`src/rtl/mmss_alarm_ctrl.sv`:
```
// -----------------------------------------------------------------------------
// mmss_alarm_ctrl
//   Alarm controller for the MM:SS BCD timer. Holds a user-set BCD alarm time,
//   rings for RING_SECONDS clock edges when the running time reaches it, and
//   supports stop and, optionally, snooze. Everything runs on the 1 Hz clock.
//
//   Optional feature macro: ALARM_SNOOZE_EN
//     defined   -> snooze input active, SNOOZE state and its counter are built
//     undefined -> snooze ignored, snoozing tied low
//
// Ports
//   clk_1hz                 in   1 Hz clock shared with the timer digits
//   reset                   in   asynchronous, active-high reset
//   sec_unit/sec_tens       in   current time seconds, BCD
//   min_unit/min_tens       in   current time minutes, BCD
//   arm                     in   level, 1 = alarm enabled
//   set_sec / set_min       in   level, +1 alarm second/minute per edge (IDLE only)
//   stop                    in   level, silences the current ring episode
//   snooze                  in   level, defers the ring (snooze build only)
//   alarm_{sec,min}_{unit,tens} out  alarm-time digits, BCD
//   armed / ringing / snoozing  out  registered state decodes
// -----------------------------------------------------------------------------
`timescale 1ns/1ps

module mmss_alarm_ctrl #(
  parameter int RING_SECONDS   = 10,
  parameter int SNOOZE_SECONDS = 30
) (
  input  logic       clk_1hz,
  input  logic       reset,
  input  logic [3:0] sec_unit,
  input  logic [3:0] sec_tens,
  input  logic [3:0] min_unit,
  input  logic [3:0] min_tens,
  input  logic       arm,
  input  logic       set_sec,
  input  logic       set_min,
  input  logic       stop,
  input  logic       snooze,
  output logic [3:0] alarm_sec_unit,
  output logic [3:0] alarm_sec_tens,
  output logic [3:0] alarm_min_unit,
  output logic [3:0] alarm_min_tens,
  output logic       armed,
  output logic       ringing,
  output logic       snoozing
);

  localparam int MAX_SECONDS = (RING_SECONDS > SNOOZE_SECONDS) ? RING_SECONDS : SNOOZE_SECONDS;
  localparam int CW          = $clog2(MAX_SECONDS + 1);

  typedef logic [CW-1:0] cnt_t;

  localparam cnt_t RING_LOAD = cnt_t'(RING_SECONDS - 1);

`ifdef ALARM_SNOOZE_EN
  localparam cnt_t SNZ_LOAD = cnt_t'(SNOOZE_SECONDS - 1);

  typedef enum logic [1:0] {
    IDLE    = 2'd0,
    ARMED   = 2'd1,
    RINGING = 2'd2,
    SNOOZE  = 2'd3
  } state_t;
`else
  typedef enum logic [1:0] {
    IDLE    = 2'd0,
    ARMED   = 2'd1,
    RINGING = 2'd2
  } state_t;
`endif

  state_t     state, next_state;
  cnt_t       ring_cnt, ring_cnt_next;
  logic [7:0] alarm_sec, alarm_sec_next;   // {tens, unit}
  logic [7:0] alarm_min, alarm_min_next;   // {tens, unit}
  logic       match, match_q, trig;

`ifdef ALARM_SNOOZE_EN
  cnt_t snz_cnt, snz_cnt_next;
`else
  logic unused_snooze;
  assign unused_snooze = snooze;
`endif

  // BCD 00..59 increment with wrap to 00.
  function automatic logic [7:0] bcd_inc_59(input logic [7:0] v);
    if (v[3:0] == 4'd9) begin
      if (v[7:4] == 4'd5) return 8'h00;
      else                return {v[7:4] + 4'd1, 4'd0};
    end else begin
      return {v[7:4], v[3:0] + 4'd1};
    end
  endfunction

  assign match = ({min_tens, min_unit, sec_tens, sec_unit} == {alarm_min, alarm_sec});
  // Rising edge of match: a time held at the alarm value fires only once.
  assign trig  = match & ~match_q;

  // NOTE: every signal written here gets a default first so no path leaves it
  // unassigned; a missing default would infer a latch.
  always_comb begin
    next_state     = state;
    ring_cnt_next  = ring_cnt;
`ifdef ALARM_SNOOZE_EN
    snz_cnt_next   = snz_cnt;
`endif
    alarm_sec_next = alarm_sec;
    alarm_min_next = alarm_min;

    if (state == IDLE) begin
      if (set_sec) alarm_sec_next = bcd_inc_59(alarm_sec);
      if (set_min) alarm_min_next = bcd_inc_59(alarm_min);
    end

    case (state)
      IDLE: begin
        if (arm) next_state = ARMED;
      end
      ARMED: begin
        if (!arm) begin
          next_state = IDLE;
        end else if (trig) begin
          next_state    = RINGING;
          ring_cnt_next = RING_LOAD;
        end
      end
      RINGING: begin
        if (!arm) begin
          next_state = IDLE;
        end else if (stop) begin
          next_state = ARMED;
`ifdef ALARM_SNOOZE_EN
        end else if (snooze) begin
          next_state   = SNOOZE;
          snz_cnt_next = SNZ_LOAD;
`endif
        end else if (ring_cnt == '0) begin
          next_state = ARMED;
        end else begin
          ring_cnt_next = ring_cnt - cnt_t'(1);
        end
      end
`ifdef ALARM_SNOOZE_EN
      SNOOZE: begin
        if (!arm) begin
          next_state = IDLE;
        end else if (stop) begin
          next_state = ARMED;
        end else if (snz_cnt == '0) begin
          next_state    = RINGING;
          ring_cnt_next = RING_LOAD;
        end else begin
          snz_cnt_next = snz_cnt - cnt_t'(1);
        end
      end
`endif
      default: next_state = IDLE;
    endcase
  end

  // NOTE: state is updated with non-blocking assignments so every register
  // samples the pre-edge values, independent of statement order.
  always_ff @(posedge clk_1hz or posedge reset) begin
    if (reset) begin
      state     <= IDLE;
      ring_cnt  <= '0;
      alarm_sec <= 8'h00;
      alarm_min <= 8'h00;
      match_q   <= 1'b0;
      armed     <= 1'b0;
      ringing   <= 1'b0;
    end else begin
      state     <= next_state;
      ring_cnt  <= ring_cnt_next;
      alarm_sec <= alarm_sec_next;
      alarm_min <= alarm_min_next;
      match_q   <= match;
      // Outputs are registered decodes of the state being entered, so they
      // change on the same edge as the state register and never glitch.
      armed     <= (next_state != IDLE);
      ringing   <= (next_state == RINGING);
    end
  end

`ifdef ALARM_SNOOZE_EN
  always_ff @(posedge clk_1hz or posedge reset) begin
    if (reset) begin
      snz_cnt  <= '0;
      snoozing <= 1'b0;
    end else begin
      snz_cnt  <= snz_cnt_next;
      snoozing <= (next_state == SNOOZE);
    end
  end
`else
  assign snoozing = 1'b0;
`endif

  assign alarm_sec_unit = alarm_sec[3:0];
  assign alarm_sec_tens = alarm_sec[7:4];
  assign alarm_min_unit = alarm_min[3:0];
  assign alarm_min_tens = alarm_min[7:4];

endmodule

```
`config.mk`:
```
export PLATFORM = ihp-sg13g2
export DESIGN_NAME = mmss_alarm_ctrl
export DESIGN_NICKNAME = d
export VERILOG_FILES = /design/src/rtl/mmss_alarm_ctrl.sv
export SDC_FILE = /design/constraint.sdc
export NUM_CORES = 1
export LEC_CHECK = 0
export ABC_AREA = 1
export BUFFER_PORTS_ARGS = -buffer_cell sg13g2_buf_2
export CORE_AREA = 22 22 93 96
export DETAILED_ROUTE_END_ITERATION = 10
export DIE_AREA = 0 0 115 118
export GPL_ROUTABILITY_DRIVEN = 0
export PLACE_DENSITY = 0.89
export SETUP_SLACK_MARGIN = 0.4
export SYNTH_ARGS = -nofsm -noshare
export SYNTH_HDL_FRONTEND = slang
export SYNTH_SLANG_ARGS = --single-unit
export TNS_END_PERCENT = 1
```
`constraint.sdc`:
```
create_clock -name clk_1hz -period 1.2 [get_ports clk_1hz]
set_input_delay 0 -clock clk_1hz [delete_from_list [all_inputs] [get_ports clk_1hz]]
set_output_delay 0 -clock clk_1hz [all_outputs]
set_load 0.03 [all_outputs]
```
## After elaboration in Yosys (flattened, before gate mapping)

Cells that the tools add are included.

| word-level totals | value |
|---|---|
| flip-flop bits (word level) | 26 |
| word-level logic and storage cells | 55 |
| input port bits | 23 |

| cells by class | value |
|---|---|
| equality and inequality tests | 13 |
| bitwise logic cells | 2 |
| mux-type cells | 17 |
| add/subtract/negate cells | 5 |
| reduce and logical (&&, ||, !) cells | 9 |

Operators with widths:

| kind | number |
|---|---|
| 5-bit 2-to-1 mux | 5 |
| 4-bit by 1-bit adder with 4-bit output, second input constant | 4 |
| 16-bit == test | 1 |
| 8-bit 2-to-1 mux | 2 |
| 2-bit 2-to-1 mux | 6 |
| 2-bit inequality test, second input constant | 5 |
| 5-bit case mux with 2 select lines | 1 |
| 4-bit by 3-bit == test with 1-bit output, second input constant | 2 |
| 4-bit == test, second input constant | 2 |
| 4-bit 2-to-1 mux | 2 |
| 2-bit case mux with 3 select lines | 1 |
| 3-bit AND reduction | 2 |
| 6-bit AND reduction | 1 |
| 5-bit logical NOT | 1 |
| 5-bit by 1-bit subtractor with 5-bit output, second input constant | 1 |
| 2-bit == test, second input constant | 2 |
| 2-bit AND reduction | 2 |
| 2-bit nonzero test | 2 |
| 2-bit by 1-bit == test with 1-bit output, second input constant | 1 |
| 2-bit logical NOT | 1 |
| 1-bit bitwise AND | 1 |
| 1-bit inverter | 1 |

## Longest topological paths before layout

Gate-level depths: netlist of the first run.

| depth | value |
|---|---|
| word-level depth | 6 |
| mapped depth | 10 |

## Worst setup path before layout of the first run

OpenSTA, ideal clock, no wires.

| timing | value |
|---|---|
| kind | register -> register |
| from | register alarm_min[4] |
| to | register ring_cnt[0] |
| period minus slack after synthesis | 1,140 ps |
| data required time | 1,081 ps |
| cell stages (with the launch flop) | 10 |
| setup slack | 60 ps |
| library setup time | 119 ps |
| arrival | 1,021 ps |
| cell sequence | dfrbpq_1 -> xnor2_1 -> nand2_1 -> nor2_2 -> nand2_2 -> nor2_2 -> nand3_1 -> nand2_2 -> nand2_1 -> nand2_1 |

| between the ends | value |
|---|---|
| longest elaborated chain between the ends | 4 |

Ends and longest elaborated chain:

| element | RTL line | text |
|---|---|---|
| start, declared | 76 | `logic [7:0] alarm_min, alarm_min_next;` |
| start signal, assigned | 177 | `alarm_min <= alarm_min_next;` |
| 16-bit == test | 96 | `assign match = ({min_tens, min_unit, sec_tens, sec_unit} == {alarm_min, alarm_sec});` |
| net match | 77 | `logic match, match_q, trig;` |
| 1-bit bitwise AND | 98 | `assign trig = match & ~match_q;` |
| 2-bit inequality test (no line) | n/a |  |
| 6-bit AND reduction (no line) | n/a |  |
| end signal, assigned | 175 | `ring_cnt <= ring_cnt_next;` |
| end, declared | 74 | `cnt_t ring_cnt, ring_cnt_next;` |

The timed path passes the listed nets, and every way through them passes these cells.
A chain may end at the register's enable or synchronous reset.

## Worst setup path after layout of the first run

| timing | value |
|---|---|
| from | register alarm_min[6] |
| to | register ring_cnt[2] |

Same word-level chain as after synthesis.

==> results of run 1 <==
report_power, final:
part / switching [mW] / internal [mW]
clock network: 0.174 / 0.161
logic: 0.585 / 0.371
registers: 0.0805 / 1.41
total: 0.840 / 1.95
cells in the final DEF, fill, tap and decap left out:
master | synthesis | routed
o21ai_1 | 3 | 3
nand2_1 | 25 | 16
xnor2_1 | 21 | 21
buf_1 | 1 | 33
mux2_1 | 1 | 1
nor4_1 | 1 | 1
nor4_2 | 2 | 2
nor2_2 | 7 | 10
nor3_1 | 9 | 8
nand2b_1 | 5 | 5
inv_1 | 18 | 21
tielo | 1 | 1
buf_4 | 0 | 5
and3_1 | 3 | 3
nand2_2 | 5 | 14
nand3_1 | 11 | 11
buf_2 | 0 | 41
xor2_1 | 4 | 4
a21oi_1 | 9 | 9
nor3_2 | 1 | 2
nor2_1 | 10 | 7
dfrbpq_2 | 0 | 18
inv_4 | 2 | 2
dlygate4sd3_1 | 0 | 1
dfrbpq_1 | 25 | 7
logic make-up after synthesis:
logic type             count (synthesis)
buffers and inverters                 21
XOR/XNOR                              25
other                                  1
AND/OR/NAND/NOR                       79
multiplexers                           1
AO/OA/AOI/OAI                         12
flip-flops                            25
routing by layer:
| metal | GRT usage [%] | wire, µm | share of wire [%] |
|---|---|---|---|
| Metal2 | 15.3 | 3180 | 60 |
| Metal5 | 0 | 0 | 0 |
| Metal3 | 7.52 | 2040 | 39 |
| Metal4 | 0 | 60 | 1.1 |
final cells by class:
cell class	count	area, µm²
Fill cell	263	1710
Sequential cell	25	1260
Tie cell	1	7.26
Clock buffer	5	72.6
Timing Repair Buffer	75	628
Inverter	20	120
Multi-Input combinational cell	117	1260
Clock inverter	3	16.3
state kept, by name, indices dropped and copies added, names as in the netlist:
name and cells:
alarm_min 8, ringing 1, state 1, armed 1
alarm_sec 8, ring_cnt 5, match_q 1
what timing repair did:
item | 4_1_cts | 5_1_grt
resized for setup | 10 | 8
pin swaps | 11 | 9
setup endpoints to repair | 21 | 22
setup buffers | 15 | 4
hold endpoints to repair | 1 | 0
hold buffers | 1 | 0
per-stage QoR:
step / utilization [%] / std cells / power [mW] / setup WS [ps]
2_1_floorplan: - / 164 / 2.08 / 107
3_3_place_gp: 60.4 / 218 / 2.35 / 125
3_5_place_dp: 60.4 / 218 / 2.40 / 106
4_1_cts: 65.2 / 242 / 2.79 / 146
5_1_grt: 66.3 / 246 / 2.93 / 42.5
6_report: 66.3 / 246 / 2.79 / 121
worst max-delay path, cell delays in order, from the launching register on:
cell	delay [ps]
dfrbpq_2	200
xnor2_1	120
nand2_2	70
nor2_2	70
nand2_2	50
nor2_2	70
nand3_1	110
buf_1	100
nand2_2	80
nand2_1	60
nand2_1	40
worst min path at each step:
stage | slack, ps | cells past startpoint | endpoint | startpoint
finish | 70 | 3 | state[0] | stop
global route | 90 | 3 | state[0] | stop
CTS | 70 | 3 | state[0] | stop
detailed placement | 190 | 3 | armed | arm
global placement | 190 | 3 | armed | arm
floorplan | 100 | 2 | armed | arm
==> flow_summary.json, run 1 <==
{
  "worstPathArrival_ps": 1150,
  "synth_compound_area_share_pct": 4.24,
  "vdd_drop_max_uv": 10100,
  "worstPathMaxFanout": 6,
  "drv_fanout": 0,
  "die_x_um": 115,
  "placed_cell_area_um2": 3060,
  "layout_min_cycle_time_ps": 1080,
  "drc": 0,
  "status": "completed",
  "num-nets-final": 268,
  "io_pins": 42,
  "drtIter0Drc": 76,
  "ys_ff_latch": 25,
  "clock_path_buffers": 2,
  "cts_root_buffer": "buf_4",
  "crit_path_end_kind": "flop",
  "dpl.hpwl_um": 4050,
  "netlist_top_cells_area": "dfrbpq_1, xnor2_1, nand2_1",
  "cp-endpoint": "ring_cnt[2]",
  "drtPass1Iterations": 4,
  "finalSetupViolCount": 0,
  "finalWirelength_um": 5280,
  "rsz0062_at_grt": "yes",
  "finClkSkew_ps": 2.19,
  "final_design_area_no_fill_um2": 3360,
  "power.density_nw_per_um2": 829,
  "r2r-start": "alarm_min[6]",
  "crit_required_ps": 1270,
  "postRouteAntennaNets": 0,
  "yosysSeqAreaShare_pct": 47.7,
  "rr_endpoint": "ring_cnt[2]",
  "path_clk_slew_ps": 50,
  "die_y_um": 118,
  "tns_ps": 0,
  "cts_made_buffers": 5,
  "worstSkewPairLatency_ps": 190,
  "netlist_top_cells_count": "dfrbpq_1, nand2_1, xnor2_1, inv_1, nand3_1",
  "drv_slew": 0,
  "reg2regPathDepth": 10,
  "first_global_vias": 1286,
  "syn_to_final_growth_pct": 30.9,
  "whs_ps": 71.7,
  "fin_crit_sh_pct": 89.9,
  "synth_cells": 164,
  "diodes": 0,
  "taps": 0,
  "rrSetupSlack_ps": 120,
  "synth_comb_area_leader": "simple AND/OR/NAND/NOR gates",
  "ys.flop_type": "dfrbpq_1",
  "netlist_area_um2": 2570,
  "hp-class": "input pin to flop",
  "synth_cell_types": 21,
  "start_util_pct": 50.7,
  "num_vias": 1291,
  "netlist.area_leader.share_pct": 47.7,
  "muxShareOfSynthArea_pct": 0.706,
  "viasPerCell": 5.25,
  "grt.total_usage_pct": 5.50,
  "grt_max_degree": 9,
  "cts_num_sinks": 25,
  "tightest_slew_ps": 264,
  "cp-start-kind": "flop",
  "h-tree-depth": 2,
  "grt_overflow_total": 0,
  "drive_gt1_share_pct": 38.2,
  "worstSetupPathType": "flop to flop",
  "syn_nets": 187,
  "synth_top_area_cell": "dfrbpq_1",
  "numPortBuffers": 39,
  "core_area_um2": 5070,
  "timing.fmax_mhz": 927,
  "syn_avg_cell_area_um2": 15.7,
  "hold_viol_final": 0,
  "relSlewSlack_pct": 89.5,
  "cp-startpoint": "alarm_min[6]",
  "yosysWarnings": 1,
  "cts_tree": "done",
  "die_area_um2": 13600,
  "num_rows": 19,
  "wire_per_inst_um": 21.5,
  "p_leak_nw": 125,
  "synthSimpleGateAreaFrac_pct": 28.0,
  "grt_antenna_before_repair": 0,
  "maxCapViolCount": 0,
  "synth_xor_xnor_area_share_pct": 14.1,
  "grt_pass1_wl_um": 8080
}
(Power assumes the default switching activity.)
==> inputs of run 2 (changes only) <==
ABC_AREA = 0   (was 1)
PLACE_DENSITY = 0.88   (was 0.89)
==> run 2 against run 1 <==
  * Utilization shrank 4.3 points
  * Non-clock buffer count shrank 13
  * Combinational power grew 7%
  * Critical path type unchanged
==> flow_summary.json, run 2 <==
{
  "yosysWarnings": 1,
  "syn_avg_cell_area_um2": 17.3,
  "top_regs": "alarm_min (8), alarm_sec (8), ring_cnt (5)",
  "viasPerCell": 5.50,
  "finalPower_mw": 2.97,
  "finalSetupViolCount": 0,
  "drv_fanout": 0,
  "cts_num_sinks": 25,
  "ys_ff_latch": 25,
  "rrSetupSlack_ps": 60,
  "status": "completed",
  "cts_root_buffer": "buf_4",
  "worstHoldEndpoint": "alarm_sec[2]",
  "first_global_vias": 1225,
  "rr_endpoint": "ring_cnt[1]",
  "drive_gt1_share_pct": 32.5,
  "worstSkewPairLatency_ps": 200,
  "relSlewSlack_pct": 90.7,
  "worstSetupPathType": "flop to flop",
  "syn_to_final_growth_pct": 26.6,
  "finalWirelength_um": 4900,
  "die_x_um": 115,
  "tightest_slew_ps": 234,
  "layout_commonest_cell": "buf_2",
  "grt_pass1_wl_um": 7780,
  "synth_cell_types": 26,
  "drv_slew": 0,
  "p_leak_nw": 140,
  "diodes": 0,
  "drtPass1Iterations": 4,
  "crit_path_end_kind": "flop",
  "wire_per_inst_um": 23.1,
  "num_rows": 19,
  "maxCapViolCount": 0,
  "synth.most_common_cell": "dfrbpq_1",
  "clock_path_buffers": 2,
  "drc": 0,
  "netlist_top_cells_count": "dfrbpq_1, xnor2_1, inv_1, nand2_1, o21ai_1",
  "worstPathMaxFanout": 5,
  "hold_viol_final": 0,
  "rsz0062_at_grt": "yes",
  "numPortBuffers": 39,
  "h-tree-depth": 2,
  "ys.flop_type": "dfrbpq_1",
  "cts_tree": "done",
  "cts_made_buffers": 5,
  "syn_nets": 167,
  "core_area_um2": 5070,
  "reg2regPathDepth": 6,
  "min_from": "set_sec",
  "synth_cells": 144,
  "crit_required_ps": 1290,
  "start_util_pct": 49.1,
  "power.density_nw_per_um2": 944,
  "die_area_um2": 13600,
  "r2r-start": "alarm_sec[6]",
  "layout_min_cycle_time_ps": 1140,
  "yosysSeqAreaShare_pct": 49.3,
  "die_y_um": 118,
  "timing.fmax_mhz": 880,
  "grt_max_degree": 9,
  "vdd_drop_max_uv": 14900,
  "netlist.area_leader.share_pct": 49.3,
  "hold_depth": 3,
  "tns_ps": 0,
  "cp-start-kind": "flop",
  "path_clk_slew_ps": 50,
  "taps": 0,
  "grt_antenna_before_repair": 0,
  "fin_crit_sh_pct": 94.7,
  "fin_cells": 212,
  "synth_top_area_cell": "dfrbpq_1",
  "worstPathArrival_ps": 1220,
  "netlist_top_cells_area": "dfrbpq_1, xnor2_1, o21ai_1",
  "finClkSkew_ps": 2.21,
  "netlist_area_um2": 2490,
  "postRouteAntennaNets": 0,
  "final_cell_mix": "buf_2, xnor2_1, inv_1, buf_1, dfrbpq_2",
  "hp-class": "input pin to flop",
  "grt.total_usage_pct": 5.41,
  "num_vias": 1166,
  "dpl.hpwl_um": 3860,
  "grt_overflow_total": 0,
  "io_pins": 42,
  "drtIter0Drc": 42,
  "dp_cells": 195,
  "num-nets-final": 234
}
[run 2: changes by cell type in the layout (fill, tap and decap cells not counted), sizes merged, moves of 4 or more]
cell,delta
nand2,-20
nor3,-6
and2,+5
xor2,-4
nor2b,+4
nand3,-4
buf,-15
a21o,+5
nand4,+7
nor2,-9
o21ai,+6
inv,-8
[run 2: worst max-delay path by stage]
stage / startpoint / to / slack, ps / cells after the start
finish: alarm_sec[6] / ring_cnt[1] / 60 / 6
global route: alarm_sec[5] / ring_cnt[2] / -30 / 6
CTS: alarm_sec[4] / ring_cnt[2] / 100 / 6
detailed placement: alarm_sec[6] / ring_cnt[1] / 50 / 5
global placement: alarm_sec[6] / ring_cnt[1] / 70 / 5
floorplan: ringing / alarm_sec[7] / 70 / 5
[run 2: cell families (layout without fill, tap and decap cells)]
group                  after synthesis  in the layout  share of synthesized area (%)
flip-flops                          25             25                           49.3
buffers and inverters               14             82                           3.87
AND/OR/NAND/NOR                     56             56                           21.9
other                                1              1                          0.292
AO/OA/AOI/OAI                       21             21                           8.47
multiplexers                         3              3                           2.19
XOR/XNOR                            24             24                           14.0
[run 2: layout make-up]
cell class	count	area [µm²]
fill	261	1920
sequential	25	1250
multi-input combinational	104	1170
timing repair buffer	62	562
clock buffer	5	72.6
inverter	12	65.3
clock inverter	3	16.3
tie	1	7.26
[run 2: metal layers]
metal | up-vias | track usage, % | wire [µm]
Metal1 | 638 | - | -
Metal2 | 517 | 14.3 | 2770
Metal3 | 11 | 7.98 | 2080
Metal4 | 0 | 0 | 44
Metal5 | - | 0 | 0
[run 2: what timing repair did]
action / CTS / global route
resized for setup: 4 / 5
pin swaps: 8 / 15
gates cloned: 0 / 0
hold buffers: 3 / 0
setup buffers: 4 / 2
endpoints found under the hold margin: 3 / 0
endpoints found under the setup margin: 22 / 23
[run 2: power by group]
| group | switching [mW] | total (mW) | internal [mW] |
|---|---|---|---|
| Clock | 0.178 | 0.340 | 0.161 |
| Combinational | 0.592 | 1.02 | 0.431 |
| Sequential | 0.152 | 1.61 | 1.46 |
[run 2: worst max-delay path: stages, from the launching register on]
cell and delay, ps:
dfrbpq_2 210, xnor2_1 100, nand4_1 170, nor4_2 210
nand3_1 120, buf_4 110, a21o_1 100
[run 2: per-stage QoR]
stage                     instance area, µm²  worst slack [ps]  hold slack [ps]  util [%]
after floorplan                         2510              72.6              100         -
after global placement                  2930              74.4              196      57.8
after detailed placement                2930              46.1              197      57.8
after CTS                               3110              98.4             7.02      61.4
after global routing                    3150             -31.1             9.96      62.1
final                                   3150              63.5             14.4      62.1
==> inputs of run 3 (changes only) <==
PLACE_DENSITY = 0.74   (was 0.88)
==> run 3 against run 2 <==
  * Design area rose by 1.2%
  * Worst setup slack improved by 21 ps
  * Global-route usage is 0.085 points lower
  * Critical path depth did not move
  * Sequential power is essentially flat
  * Non-clock buffer count up 8
  * Die area unchanged
  * Sequential share of layout area is 0.34 points lower
  * Via count up 1.5%
  * Critical path type unchanged
  * Largest power group unchanged
==> flow_summary.json, run 3 (synthesis gave the netlist of run 2 again) <==
{
  "vdd_drop_max_uv": 5600,
  "numPortBuffers": 39,
  "grt_max_degree": 9,
  "io_pins": 42,
  "h-tree-depth": 2,
  "taps": 0,
  "cts_root_buffer": "buf_4",
  "worstSetupPathType": "flop to flop",
  "grt_overflow_total": 0,
  "maxCapViolCount": 0,
  "die_x_um": 115,
  "drtPass1Iterations": 4,
  "drive_gt1_share_pct": 30.9,
  "syn_to_final_growth_pct": 28.0,
  "die_area_um2": 13600,
  "cp-start-kind": "flop",
  "status": "completed",
  "fillers": 275,
  "use_metal4_pct": 0,
  "tightest_slew_ps": 223,
  "grt_antenna_before_repair": 0,
  "worstPathMaxFanout": 4,
  "die_y_um": 118,
  "drv_fanout": 0,
  "final_design_area_no_fill_um2": 3180,
  "diodes": 0,
  "crit_required_ps": 1280,
  "layout_min_cycle_time_ps": 1120,
  "crit_path_end_kind": "flop",
  "start_util_pct": 49.1,
  "cts_tree": "done",
  "fin_crit_sh_pct": 93.0,
  "power.density_nw_per_um2": 941,
  "use_metal2_pct": 13.7,
  "path_clk_slew_ps": 50,
  "rsz0062_at_grt": "yes",
  "globalRoutemetal3Util_pct": 8.20,
  "p_leak_nw": 134,
  "num_rows": 19,
  "drc": 0,
  "finClkSkew_ps": 1.34,
  "grt.total_usage_pct": 5.33,
  "first_global_vias": 1226,
  "layout_commonest_cell": "buf_2",
  "hold_viol_final": 0,
  "drtIter0Drc": 54,
  "grt_pass1_wl_um": 7680,
  "worstSkewPairLatency_ps": 200,
  "finalSetupViolCount": 0,
  "placed_cell_area_um2": 2900,
  "relSlewSlack_pct": 91.1,
  "busiest_layer": "Metal2",
  "cts_made_buffers": 5,
  "dpl.hpwl_um": 3890,
  "postRouteAntennaNets": 0,
  "hp-class": "input pin to flop",
  "finalWirelength_um": 5030,
  "timing.fmax_mhz": 896,
  "wire_per_inst_um": 22.9,
  "num_vias": 1184,
  "final_cell_mix": "buf_2, buf_1, xnor2_1",
  "multiInputGateArea_um2": 1160,
  "worstPathArrival_ps": 1200,
  "drv_slew": 0,
  "tns_ps": 0,
  "core_area_um2": 5070,
  "regArea_um2": 1250,
  "num-nets-final": 242,
  "top_regs": "alarm_min (8), alarm_sec (8), ring_cnt (5)",
  "clock_path_buffers": 2,
  "cts_num_sinks": 25,
  "viasPerCell": 5.38
}
-- run 3: cell count changes in the layout (fill, tap and decap cells not counted) --
cell,before,now
buf_1,15,25
dfrbpq_1,11,9
dfrbpq_2,14,16
nor3_1,2,4
nor3_2,2,0
buf_2,43,42
dlygate4sd3_1,3,2
-- run 3: path summary, 6_finish.rpt --
check | cells past startpoint | from | slack (ps) | to
max in group asynchronous | 3 | reset | 750 | alarm_min[5]
setup / recovery | 6 | state[0] | 80 | alarm_min[7]
hold reg to reg | 1 | alarm_sec[2] | 310 | alarm_sec[2]
hold / removal | 3 | set_min | 2 | alarm_min[0]
min in group asynchronous | 2 | reset | 160 | alarm_min[3]
setup reg to reg | 6 | state[0] | 80 | alarm_min[7]
-- run 3: per-stage QoR --
stage / total power [mW] / hold slack, ps / worst slack, ps / std cells / util (%)
floorplan: 2.27 / 100 / 72.6 / 144 / -
global placement: 2.55 / 195 / 91.9 / 191 / 57.3
detailed placement: 2.58 / 194 / 20.4 / 191 / 57.3
CTS: 2.97 / 8.04 / 90.5 / 209 / 61.2
global route: 3.16 / 5.54 / 4.94 / 220 / 62.8
finish: 3.00 / 2.30 / 84.0 / 220 / 62.8
-- run 3: worst max-delay path, cell delays in order (launching register included) --
cell	delay (ps)
dfrbpq_1	220
nor2_2	130
nand3_1	160
nor4_2	150
buf_2	130
nand3_1	100
xnor2_1	110
-- run 3: report_power, final --
group	switching [mW]	internal, mW
clock network	0.186	0.162
logic	0.623	0.449
registers	0.118	1.46
-- run 3: repair_timing --
item | CTS | global route
hold buffers | 2 | 0
gates resized for setup | 6 | 0
endpoints found under the setup margin | 21 | 22
endpoints found under the hold margin | 2 | 0
cloned | 0 | 0
pin swaps | 11 | 6
setup buffers | 8 | 11
-- run 3: metal layers --
metal	wire, µm	up-vias
Metal2	2810	520
Metal5	0	-
Metal1	-	655
Metal4	46	0
Metal3	2170	9
-- run 3: final cells by class --
cell class	instances	area share, %
inverter	12	2.05
sequential	25	39.4
clock inverter	3	0.513
timing repair buffer	70	19.2
clock buffer	5	2.28
tie	1	0.228
multi-input combinational	104	36.4
